**src/rtl/mtimer_pkg.sv**
```systemverilog
// Shared constants for the machine-mode timer: register word offsets, ctrl field
// positions and reset values.
package mtimer_pkg;

  localparam logic [2:0] MTIME_LO    = 3'd0;
  localparam logic [2:0] MTIME_HI    = 3'd1;
  localparam logic [2:0] MTIMECMP_LO = 3'd2;
  localparam logic [2:0] MTIMECMP_HI = 3'd3;
  localparam logic [2:0] CTRL        = 3'd4;

  localparam int CTRL_EN_BIT  = 0;
  localparam int CTRL_DIV_LSB = 8;

  localparam logic [63:0] MTIME_RESET     = 64'h0;
  localparam logic [63:0] MTIMECMP_RESET  = 64'hFFFF_FFFF_FFFF_FFFF;
  localparam logic [31:0] RDATA_RESET     = 32'h0;

endpackage

```
**src/rtl/mtimer_prescaler.sv**
```systemverilog
// Prescaler for mtime: counts 0..div while enabled and pulses tick on the
// cycle the count equals div (div = 0 ticks every cycle).
module mtimer_prescaler #(
  parameter int PRESCALE_W = 8
) (
  input  logic                  clk,
  input  logic                  rst,
  input  logic                  en,
  input  logic [PRESCALE_W-1:0] div,
  input  logic                  clr,
  output logic                  tick
);

  logic [PRESCALE_W-1:0] cnt_q, cnt_d;

  assign tick = en && (cnt_q == div);

  always_comb begin
    cnt_d = cnt_q;
    if (clr) begin
      cnt_d = '0;
    end else if (en) begin
      cnt_d = tick ? '0 : cnt_q + 1'b1;
    end
  end

  always_ff @(posedge clk or posedge rst) begin
    if (rst) begin
      cnt_q <= '0;
    end else begin
      cnt_q <= cnt_d;
    end
  end

endmodule

```
**src/rtl/mtimer.sv**
```systemverilog
// Machine-mode timer: 64-bit prescaled mtime, 64-bit mtimecmp, active-low level
// interrupt, single-beat slave. MTIMER_SNAPSHOT_EN adds a tear-free mtime_hi shadow.
module mtimer
  import mtimer_pkg::*;
#(
  parameter int          PRESCALE_W = 8,
  parameter logic [63:0] CMP_RESET  = MTIMECMP_RESET
) (
  input  logic        clk,
  input  logic        rst,
  input  logic        cs,
  input  logic        we,
  input  logic [2:0]  addr,
  input  logic [31:0] wdata,
  output logic [31:0] rdata,
  output logic        ack,
  output logic        ti
);

  logic                  access, wr, rd;
  logic                  tick, ctrl_wr;
  logic [63:0]           mtime_q, mtime_d;
  logic [63:0]           mtimecmp_q, mtimecmp_d;
  logic                  en_q, en_d;
  logic [PRESCALE_W-1:0] div_q, div_d;
  logic [31:0]           rdata_q, rdata_d;
  logic                  ack_q, ti_q;
  logic [31:0]           ctrl_rd, rd_val;

  assign access  = ~cs;
  assign wr      = access & ~we;
  assign rd      = access & we;
  assign ctrl_wr = wr && (addr == CTRL);

  mtimer_prescaler #(.PRESCALE_W(PRESCALE_W)) u_prescaler (
    .clk  (clk),
    .rst  (rst),
    .en   (en_q),
    .div  (div_q),
    .clr  (ctrl_wr),
    .tick (tick)
  );

`ifdef MTIMER_SNAPSHOT_EN
  logic [31:0] shadow_q, shadow_d;
`endif

  always_comb begin
    ctrl_rd = '0;
    ctrl_rd[CTRL_EN_BIT] = en_q;
    ctrl_rd[CTRL_DIV_LSB +: PRESCALE_W] = div_q;
  end

  always_comb begin
    rd_val = '0;
    case (addr)
      MTIME_LO:    rd_val = mtime_q[31:0];
`ifdef MTIMER_SNAPSHOT_EN
      MTIME_HI:    rd_val = shadow_q;
`else
      MTIME_HI:    rd_val = mtime_q[63:32];
`endif
      MTIMECMP_LO: rd_val = mtimecmp_q[31:0];
      MTIMECMP_HI: rd_val = mtimecmp_q[63:32];
      CTRL:        rd_val = ctrl_rd;
      default:     rd_val = '0;
    endcase
  end

  // A software write to either mtime half wins over the prescaler tick.
  always_comb begin
    mtime_d    = mtime_q;
    mtimecmp_d = mtimecmp_q;
    en_d       = en_q;
    div_d      = div_q;
    if (wr && addr == MTIME_LO) begin
      mtime_d[31:0] = wdata;
    end else if (wr && addr == MTIME_HI) begin
      mtime_d[63:32] = wdata;
    end else if (tick) begin
      mtime_d = mtime_q + 64'd1;
    end
    if (wr && addr == MTIMECMP_LO) mtimecmp_d[31:0]  = wdata;
    if (wr && addr == MTIMECMP_HI) mtimecmp_d[63:32] = wdata;
    if (ctrl_wr) begin
      en_d  = wdata[CTRL_EN_BIT];
      div_d = wdata[CTRL_DIV_LSB +: PRESCALE_W];
    end
    rdata_d = rd ? rd_val : rdata_q;
  end

`ifdef MTIMER_SNAPSHOT_EN
  always_comb begin
    shadow_d = shadow_q;
    if (rd && addr == MTIME_LO) shadow_d = mtime_q[63:32];
    if (wr && (addr == MTIME_LO || addr == MTIME_HI)) shadow_d = mtime_d[63:32];
  end

  always_ff @(posedge clk or posedge rst) begin
    if (rst) shadow_q <= '0;
    else     shadow_q <= shadow_d;
  end
`endif

  always_ff @(posedge clk or posedge rst) begin
    if (rst) begin
      mtime_q    <= MTIME_RESET;
      mtimecmp_q <= CMP_RESET;
      en_q       <= 1'b0;
      div_q      <= '0;
      rdata_q    <= RDATA_RESET;
      ack_q      <= 1'b0;
      ti_q       <= 1'b1;
    end else begin
      mtime_q    <= mtime_d;
      mtimecmp_q <= mtimecmp_d;
      en_q       <= en_d;
      div_q      <= div_d;
      rdata_q    <= rdata_d;
      ack_q      <= access;
      ti_q       <= ~(mtime_q >= mtimecmp_q);
    end
  end

  assign rdata = rdata_q;
  assign ack   = ack_q;
  assign ti    = ti_q;

endmodule

```
**config.mk**
```make
export PLATFORM = ihp-sg13g2
export DESIGN_NAME = mtimer
export DESIGN_NICKNAME = d
export VERILOG_FILES = /design/src/rtl/mtimer_pkg.sv /design/src/rtl/mtimer_prescaler.sv /design/src/rtl/mtimer.sv
export SDC_FILE = /design/constraint.sdc
export NUM_CORES = 1
export LEC_CHECK = 0
export ABC_AREA = 1
export ABC_CLOCK_PERIOD_IN_PS = 5000
export BUFFER_PORTS_ARGS = -buffer_cell sg13g2_buf_2
export CAP_MARGIN = 25
export CORE_MARGIN = 17
export CORE_UTILIZATION = 61
export DETAILED_ROUTE_END_ITERATION = 16
export GPL_TIMING_DRIVEN = 0
export PLACE_DENSITY_LB_ADDON = 0.15
export SKIP_CTS_REPAIR_TIMING = 1
export SLEW_MARGIN = 20
export SYNTH_ARGS = -nofsm -noshare
export SYNTH_HDL_FRONTEND = slang
export SYNTH_SLANG_ARGS = --single-unit
export TNS_END_PERCENT = 5
```
**constraint.sdc**
```tcl
create_clock -name clk -period 5 [get_ports clk]
set_clock_uncertainty 0.05 [all_clocks]
set_input_delay 0.25 -clock clk [delete_from_list [all_inputs] [get_ports clk]]
set_output_delay 0.25 -clock clk [all_outputs]
set_load 0.005 [all_outputs]
```
# Word-level counts from Yosys, hierarchy flattened
# Cells that the tools add are included.
# totals
reg_bits,179
inputBits,39
output_inout_bits,34
word_cells,45
# classes
addsub,2
magnitude_cmp,1
n_eq_ne,6
mux,8
n_bitwise,6
n_reduce_logical,12
# op_table
op,count
32-bit case mux with 5 select lines,1
32-bit two-way mux,3
64-bit by 1-bit adder with 64-bit output (second input constant),1
64-bit greater-or-equal comparator,1
64-bit two-way mux,1
8-bit two-way mux,3
8-bit by 1-bit adder with 8-bit output (second input constant),1
8-bit equality test,1
3-bit by 2-bit equality test with 1-bit output (second input constant),2
1-bit logical AND,6
2-bit nonzero test,3
1-bit inverter,4
2-bit AND reduction,2
3-bit by 1-bit equality test with 1-bit output (second input constant),1
3-bit equality test (second input constant),1
3-bit logical NOT,1
1-bit AND,2
2-bit inequality test (second input constant),1

# Longest topological paths before layout
# Gate-level depths: netlist of the first run.
# logic_depth
word_depth,5
depth_mapped,19
depth_no_buf,19

# Cells and area by module
# From an unflattened synthesis of the first run, not the netlist that was laid out.
# unflattened
cells_unflattened,1425
hier_area_um2,19377.5
# modules_own_cells
mod,instances,cells_per_inst,area_each_um2,seq_area_each_um2
mtimer,1,1337,18319.7,8377.1
mtimer_prescaler,1,88,1057.8,391.9

# Worst setup path after synthesis of the first run
# Ideal clock, no wire load.
# synth_timing
path_type,flip-flop to flip-flop
start,reg mtime_q[1]
end,reg mtime_q[58]
setup_time_ns,0.122
arrival_ns,1.891
required_time_ns,4.828
path_slack_ns,2.937
path_stages_with_launch,18
n_path_buf,0
synth_period_minus_slack_ns,2.063
cell_sequence,dfrbpq_1 -> nand2_2 -> nor3_2 -> nand4_1 -> nor3_2 -> nand4_1 -> nor3_2 -> nand4_1 -> nor3_2 -> nand2_2 -> nor2b_2 -> nand2_2 -> nor3_2 -> nand2_2 -> nand2_2 -> nand2_2 -> o21ai_1 -> nand2_1
# synth_between
elab_chain_len,3
# synth_rtl
element,line_no,rtl
"start, declared",mtimer.sv:22,"logic [63:0] mtime_q, mtime_d;"
"start signal, assigned",mtimer.sv:115,mtime_q <= mtime_d;
64-bit by 1-bit adder with 64-bit output,mtimer.sv:81,mtime_d = mtime_q + 64'd1;
64-bit two-way mux,mtimer.sv:80,end else if (tick) begin
32-bit two-way mux,mtimer.sv:78,end else if (wr && addr == MTIME_HI) begin
# No other way between the ends. The select of a mux whose other input is x is not followed.
# A chain may end at the register's enable or synchronous reset.

# Worst setup path in the final report of the first run
# layout_timing
start,reg mtime_q[0]
end,reg mtime_q[37]
# The elaborated chain is that of the path after synthesis.

==> results of run 1 <==
==> cells in the mapped netlist, drive strengths merged, types with 4 or more instances <==
| library cell | n |
|---|---|
| a21oi | 108 |
| nand2 | 229 |
| nand2b | 11 |
| o21ai | 201 |
| dfrbpq | 179 |
| a21o | 18 |
| nand3 | 34 |
| nor4 | 15 |
| xor2 | 4 |
| nor3 | 33 |
| a22oi | 64 |
| xnor2 | 21 |
| nor2b | 10 |
| a221oi | 32 |
| nor2 | 115 |
| nand4 | 22 |
| buf | 80 |
| inv | 217 |
==> logic make-up (layout without fill, tap and decap cells) <==
| family | Yosys count | count (layout) | synth area share, % |
|---|---|---|---|
| buf+inv | 297 | 549 | 9.879 |
| compound gates | 423 | 423 | 21.98 |
| xor+xnor | 25 | 25 | 1.903 |
| flops | 179 | 179 | 45.99 |
| simple gates | 474 | 474 | 20.24 |
==> through the flow <==
stage / hold WS (ps) / area, µm² / utilization, % / power (mW)
detailed placement: 233.9 / 20400 / 66.59 / 3.522
floorplan: 217.9 / 19070 / - / 3.223
global placement: 228.7 / 19720 / 64.38 / 3.491
global route: 2.039 / 22380 / 73.06 / 5.180
CTS: -66.40 / 21970 / 71.73 / 4.957
finish: 12.78 / 22380 / 73.06 / 5.014
==> where the power goes <==
group          total (mW)  switching (mW)  internal [mW]
clock                1.45           0.488          0.958
combinational       0.960           0.595          0.365
sequential           2.61           0.200           2.41
total                5.01            1.28           3.73
==> area by class of cell <==
class | count | area [µm²]
fill | 1448 | 8252
sequential | 179 | 8769
clock inverter | 13 | 70.76
multi-input combinational | 922 | 8415
timing repair buffer | 190 | 1736
buffer | 80 | 684.0
inverter | 217 | 1199
clock buffer | 49 | 1504
==> registers in the layout, summed over array words and instances, names as in the netlist <==
signal             cells
en_q                   1
ack                    1
mtime_q               64
u_prescaler.cnt_q      8
rdata                 32
mtimecmp_q            64
ti                     1
div_q                  8
==> critical path, delay by kind of cell (launching register included) <==
| family | cells | cell delay (ps) |
|---|---|---|
| flops | 1 | 250 |
| simple gates | 12 | 2430 |
| buf+inv | 2 | 250 |
| compound gates | 3 | 230 |
==> final timing paths <==
check	end	depth (start not counted)
worst max-delay path	mtime_q[37]$_DFFE_PP0P_	17
worst min-delay path	mtimecmp_q[1]$_DFFE_PP1P_	2
worst max register to register	mtime_q[37]$_DFFE_PP0P_	17
worst min register to register	mtimecmp_q[5]$_DFFE_PP1P_	2
max in group asynchronous	mtimecmp_q[9]$_DFFE_PP1P_	6
min in group asynchronous	mtimecmp_q[37]$_DFFE_PP1P_	4
==> layer usage <==
metal | vias to the layer above | global-route usage (%) | routed length, µm
Metal5 | - | 0.07029 | 360
Metal1 | 5319 | - | -
Metal2 | 5315 | 39.16 | 23840
Metal4 | 45 | 2.520 | 7350
Metal3 | 895 | 24.75 | 23340
==> run metrics, run 1 <==
Worst IR Drop VDD 3.898 mV; WP data required 5200 ps; period utilization 66.50%; Post-Layout Cell Count 1,650; row cnt 46; CTS Buf Count 49; CTS tree done; fraction of layout cells with a size suffix above 1 9.636%; clock sinks 179; worst hold-check path type in2reg; Inst Count DP 1,563; final setup fails 0; pins over their fanout limit 1; syn_nets 1,437; n_taps 0; Final Max Tran Viols 0; grt ovf 0; Critical Path End Type register; Primary FF master, synth dfrbpq_1; Reg2Reg Launch Point mtime_q[0]$_DFFE_PP0P_; Mean Syn Cell Area 13.64 µm²; n_diodes 0; Final Wtd Congestion 0.5869; slowest CP cell nand4_1; pre-CTS worst setup slack 1977 ps; Initial Utilization 62.25%; FF+latch count, synth 179; most common cell after layout, fill and taps aside nand2_1; post-synthesis sequential area ratio 45.99%; Worst Path Max Fanout 6; post-route antenna net violation count 0; post-synth top area share 45.99%; CTS Buffer Depth 3; CTS H-tree depth 5; largest net degree at the start of global routing 17; vias in the first global route 10,765; commonest non-fill, non-tap cells in the layout nand2_1, inv_1, o21ai_1, dfrbpq_1, buf_1; maxcap violations 0; fin worst setup slack 1675 ps; CTS root buf buf_8; status finished, violations left; Die X 210.8 µm; worst-margin pin slew 498.7 ps; total track usage 16.15%; Ports 73; antenna violations before repair 0; DRC 0; Cell Pwr Density 224.0 nW/µm²; WL per Instance 33.26 µm; Warnings, synthesis 1; final hold vios 0; Critical Path Source Type register; internal reg-to-reg setup slack 1680 ps; Routed WL 54,890 µm; latest clock arrival within the worst-skew pair 380 ps; cell area after synthesis 19,070 µm²; Crit Path Category reg2reg; DR iter-0 viols 1,252; Chip Height 210.8 µm; die area 44,440 µm²; drt pass-1 iters 5; crit path from mtime_q[0]$_DFFE_PP0P_; final net count 1,678; Lkg Pwr 655.9 nW; Vias 11,574; post-synth cell types 29; RSZ-0062 raised after global routing false; Layout area overhead 17.37%; fin crit period 3325 ps; Mapped Cells 1,398; crit-path cells nand2_2 -> nor3_2 -> nand4_1 -> nor3_2 -> nand4_1 -> nor2_1 -> inv_1 -> nor4_1 -> nand3_1 -> nor3_2 -> nand2_1 -> inv_1 -> nand2_1 -> nand2_1 -> a21oi_1 -> a21oi_1 -> o21ai_1; failing checks max-fanout violations; largest area contributor in the netlist dfrbpq_1; Fin Setup TNS 0 ps; Port Buffers 72; first-pass GRT wire length 80,320 µm; Slew headroom 80.11%; CORE AREA 30,630 µm²; clock transition at the registers of the reported paths 30 ps; Synth area leaders dfrbpq_1, o21ai_1, nand2_1, inv_1, a21oi_1; vias per inst 7.015; Fmax 0.3008 GHz; hold_sp wdata[1]; DPL Wire Length 42,600 µm; worst stage delay on the critical path 360 ps; CP arrival 3520 ps
Power figures use the tool's default switching activity.
==> run 2: changes to the inputs <==
- ABC_CLOCK_PERIOD_IN_PS: 5000 -> 3060
- clock period: 5 -> 3.06 ns (I/O delays scaled with it)
==> run 2 against run 1 <==
Effect of this change:
- the flow still finishes with violations (max-fanout violations)
- register-to-register slack worse by 1500 ps
- core utilization rose by 0.62 points
- sequential power rose by 63%
- cell area is 0.84% higher
- routed wire length fell by 0.79%
- global-route usage down 0.25 points
- clock-buffer cell count did not move
- first-iteration DRC count fell by 15%
- fmax is 14% higher
==> run metrics, run 2 (same netlist as run 1, synthesis figures left out) <==
status finished, violations left; failing checks max-fanout violations; most common cell after layout, fill and taps aside nand2_1; largest net degree at the start of global routing 17 (unchanged); Crit Path Category reg2reg; worst hold-check path type in2reg; drt pass-1 iters 5 (unchanged); fraction of layout cells with a size suffix above 1 9.874% (+0.24 points); CORE AREA 30,630 µm² (unchanged); post-route antenna net violation count 0 (unchanged); Lkg Pwr 648.7 nW (-1.1%); final net count 1,689 (+0.66%); CTS tree done; Vias 11,598 (+0.21%); Die X 210.8 µm (unchanged); vias per inst 6.983 (-0.46%); RSZ-0062 raised after global routing false; vias in the first global route 10,629 (-1.3%); grt ovf 0 (unchanged); CTS H-tree depth 5 (unchanged); CTS root buf buf_8; Critical Path Source Type register; Fin Setup TNS 0 ps (unchanged); DPL Wire Length 42,170 µm (-1.0%); Chip Height 210.8 µm (unchanged); Post-Layout Cell Count 1,661 (+0.67%); die area 44,440 µm² (unchanged); total track usage 15.90% (-0.25 points); Port Buffers 72 (unchanged); n_diodes 0 (unchanged); placed inst area 20,400 µm² (about the same); fin worst setup slack 146.1 ps (-1529 ps); global routing's busiest layer Metal2; Layout area overhead 18.36%; latest clock arrival within the worst-skew pair 380 ps (about the same); final hold vios 0 (unchanged); antenna violations before repair 0 (unchanged); Ports 73 (unchanged); pins over their fanout limit 1 (unchanged); fillers 1,415 (-2.3%); period utilization 95.23% (+29 points); Pwr Total 8.200 mW (+64%); Metal3 global-route usage 24.63% (-0.12 points); maxcap violations 0 (unchanged); DR iter-0 viols 1,063 (-15%); Slew headroom 81.98% (+1.9 points); Routed WL 54,460 µm (-0.79%); pre-CTS worst setup slack 71.24 ps (-1906 ps); Final Wtd Congestion 0.5812 (-0.97%); clock transition at the registers of the reported paths 30 ps (about the same); Initial Utilization 62.25% (unchanged); Cell Pwr Density 363.4 nW/µm² (+62%); final instance area 22,570 µm² (+0.84%); CTS Buf Count 49 (unchanged); first-pass GRT wire length 79,300 µm (-1.3%); worst-margin pin slew 451.8 ps (-46.92 ps); WL per Instance 32.78 µm (-1.4%); Final Max Tran Viols 0 (unchanged); Inst Count DP 1,563 (unchanged); clock sinks 179 (unchanged); Fmax 0.3432 GHz (+14%); Worst Path Max Fanout 5 (-1); row cnt 46 (unchanged); Worst IR Drop VDD 5.270 mV (+35%); commonest non-fill, non-tap cells in the layout nand2_1, inv_1, o21ai_1, dfrbpq_1, buf_1; fin crit period 2914 ps (-410.9 ps); CP arrival 3120 ps (-400 ps); final setup fails 0 (unchanged); n_taps 0 (unchanged); Critical Path End Type register; CTS Buffer Depth 3 (unchanged); DRC 0 (unchanged); Metal2 Usage GRT 38.23% (-0.93 points); GR Layer Usage Metal4 2.550% (+0.030 points); WP data required 3260 ps (-1940 ps)
-- run 2: cell types whose count changed in the layout (fill, tap and decap cells not counted), sizes merged --
cell,previous run,this run
dlygate4sd3,25,33
buf,294,297
-- run 2: worst paths after layout --
kind	from	to	slack, ps	cells past startpoint
worst max register to register	mtime_q[0]$_DFFE_PP0P_	mtime_q[58]$_DFFE_PP0P_	150	20
worst min register to register	rdata[9]$_DFFE_PP0P_	rdata[9]$_DFFE_PP0P_	240	2
worst min-delay path	we	rdata[28]$_DFFE_PP0P_	80	5
min in group asynchronous	rst	mtimecmp_q[38]$_DFFE_PP1P_	430	4
worst max-delay path	mtime_q[0]$_DFFE_PP0P_	mtime_q[58]$_DFFE_PP0P_	150	20
max in group asynchronous	rst	rdata[0]$_DFFE_PP0P_	1890	6
-- run 2: final cells by class --
cell class                      instances  area [µm²]  share of cell area, %
Buffer                                 80       684.0                  3.031
Clock inverter                         13       70.76                 0.3136
Multi-Input combinational cell        922        8419                  37.31
Inverter                              217        1201                  5.322
Sequential cell                       179        8769                  38.86
Timing Repair Buffer                  201        1920                  8.506
Clock buffer                           49        1504                  6.665
-- run 2: worst max-delay path: stages (launching register included) --
cell and delay (ps):
dfrbpq_1 260, nand2_2 110, nor3_2 110, nand4_1 120, buf_4 110, nor3_2 110, buf_8 110, nand4_1 120
buf_4 120, nor3_2 90, nand4_1 270, nor3_2 240, nand2_2 160, nor2b_2 160, nand2_2 80, nor3_2 220
nand2_2 100, nand2_2 40, nand2_2 40, o21ai_1 100, nand2_1 50
-- run 2: through the flow --
stage	util [%]	hold WS [ps]
finish	73.68	81.45
global route	73.68	89.49
CTS	71.73	-161.0
detailed placement	66.59	231.0
global placement	64.39	228.4
floorplan	-	162.3
-- run 2: report_power, final --
group,total (mW),switching (mW),internal (mW)
registers,4.26,0.325,3.93
logic,1.57,0.969,0.602
clock network,2.37,0.805,1.57
-- run 2: metal layers --
layer	vias to the layer above	routed length [µm]	share of wire, %
Metal5	-	271	0.50
Metal1	5345	-	-
Metal3	795	23490	43
Metal4	40	6665	12
Metal2	5418	24030	44
==> run 3: changes to the inputs <==
- CORE_UTILIZATION: 61 -> 62
- CTS_BUF_LIST: not set -> sg13g2_buf_4 sg13g2_buf_8
==> run 3 against run 2 <==
Effect of this change:
- the flow still finishes with violations (max-fanout violations)
- global-route usage is essentially flat
- non-clock buffer count grew 2
- clock-buffer cell count is the same
- first-iteration DRC count grew 5.9%
- highest routed layer unchanged
==> run metrics, run 3 (same netlist as run 1, synthesis figures left out) <==
hold depth 5 (unchanged); Metal4 WL post-DR 6414 µm (-3.8%); pins over their fanout limit 1 (unchanged); Ports 73 (unchanged); first-pass GRT wire length 79,290 µm (about the same); vias per inst 6.938 (-0.64%); Port Buffers 72 (unchanged); n_taps 0 (unchanged); Pwr Total 7.739 mW (-5.6%); period utilization 94.21% (-1.0 points); Chip Height 209.4 µm (-0.68%); Final Util 74.75% (+1.1 points); clock sinks 179 (unchanged); largest net degree at the start of global routing 17 (unchanged); Vias 11,538 (-0.52%); Fmax 0.3469 GHz (+1.1%); vias in the first global route 10,737 (+1.0%); Final Wtd Congestion 0.5688 (-2.1%); Reg2Reg Launch Point mtime_q[0]$_DFFE_PP0P_; hold_sp we; Lkg Pwr 604.7 nW (-6.8%); latest clock arrival within the worst-skew pair 310 ps (-70 ps); failing checks max-fanout violations; routed length on Metal2 23,710 µm (-1.3%); grt ovf 0 (unchanged); fraction of layout cells with a size suffix above 1 9.802% (-0.072 points); clock transition at the registers of the reported paths 30 ps (about the same); WL per Instance 32.46 µm (-1.0%); DPL Wire Length 42,210 µm (about the same); total track usage 15.94% (+0.044 points); CP arrival 3020 ps (-100 ps); Crit Path Category reg2reg; Cell Pwr Density 348.4 nW/µm² (-4.1%); WL Metal3 23,300 µm (-0.78%); Fin Setup TNS 0 ps (unchanged); worst-margin pin slew 463.7 ps (+11.90 ps); CTS Buf Count 49 (unchanged); CTS H-tree depth 5 (unchanged); maxcap violations 0 (unchanged); final net count 1,691 (+0.12%); die area 43,840 µm² (-1.4%); Critical Path End Type register; internal reg-to-reg setup slack 180 ps (+30 ps); CTS root buf buf_8; Die X 209.4 µm (-0.68%); n_diodes 0 (unchanged); final setup fails 0 (unchanged); Slew headroom 81.51% (-0.47 points); CTS tree done; Initial Utilization 64.16% (+1.9 points); Worst Path Max Fanout 5 (unchanged); most common cell after layout, fill and taps aside nand2_1; fin crit period 2883 ps (-31.26 ps); CTS Buffer Depth 3 (unchanged); drt pass-1 iters 5 (unchanged); final instance area 22,220 µm² (-1.6%); worst hold-check path type in2reg; r2r worst-path depth 19 (-5.0%); Final Max Tran Viols 0 (unchanged); Routed WL 53,970 µm (-0.88%); Layout area overhead 16.51%; placed inst area 20,400 µm² (about the same); Worst IR Drop VDD 4.945 mV (-6.2%); FF-to-FF End mtime_q[58]$_DFFE_PP0P_; Hold Worst Slack 161.1 ps (+79.60 ps); DR iter-0 viols 1,126 (+5.9%); post-route antenna net violation count 0 (unchanged); CORE AREA 29,720 µm² (-3.0%); row cnt 45 (-2.2%); status finished, violations left; DRC 0 (unchanged); Worst Hold End rdata[28]$_DFFE_PP0P_; final hold vios 0 (unchanged); WP data required 3190 ps (-70 ps); antenna violations before repair 0 (unchanged); Critical Path Source Type register; commonest non-fill, non-tap cells in the layout nand2_1, inv_1, o21ai_1, dfrbpq_1, buf_1
run 3: cell type report:
class	instances	area, µm²
repair buffers	203	1920
clock inverters	13	70.76
fillers	1387	7504
flip-flops and latches	179	8769
plain buffers	80	684.0
clock buffers	49	1156
multi-input cells	922	8415
inverters	217	1201
run 3: metrics by stage:
stage / instances / worst slack, ps
floorplan: 1398 / 997.1
global placement: 1470 / 95.97
detailed placement: 1564 / 70.60
CTS: 1626 / 65.38
global route: 1663 / -12.73
finish: 1663 / 177.3
run 3: worst max path at each step:
stage                                      start                 endpoint  slack [ps]  cells after the start
after floorplan           mtime_q[1]$_DFFE_PP0P_  mtime_q[58]$_DFFE_PP0P_        1000                     17
final                     mtime_q[0]$_DFFE_PP0P_  mtime_q[58]$_DFFE_PP0P_         180                     19
after global routing      mtime_q[0]$_DFFE_PP0P_  mtime_q[58]$_DFFE_PP0P_         -10                     19
after detailed placement  mtime_q[0]$_DFFE_PP0P_  mtime_q[58]$_DFFE_PP0P_          70                     17
after global placement    mtime_q[0]$_DFFE_PP0P_  mtime_q[37]$_DFFE_PP0P_         100                     17
after CTS                 mtime_q[0]$_DFFE_PP0P_  mtime_q[58]$_DFFE_PP0P_          70                     17
run 3: metal layers:
layer   GRT usage (%)  part of all wire [%]  up-vias
Metal1              -                     -     5351
Metal2          38.03                    44     5311
Metal3          24.72                    43      822
Metal4          2.569                    12       54
Metal5         0.2351                   1.0        -
run 3: power by group:
part           total, mW  internal [mW]  switching, mW
clock               1.92           1.19          0.730
combinational       1.57          0.602          0.963
sequential          4.26           3.93          0.323
run 3: worst max-delay path: stages (launching register included):
cell and delay [ps]:
dfrbpq_1 240, nand2_2 100, nor3_2 100, nand4_1 130, buf_4 120, nor3_2 160, nand4_1 160, buf_4 120
nor3_2 100, nand4_1 260, nor3_2 230, nand2_2 150, nor2b_2 160, nand2_2 80, nor3_2 190, nand2_2 100
nand2_2 40, nand2_2 40, o21ai_1 120, nand2_1 70
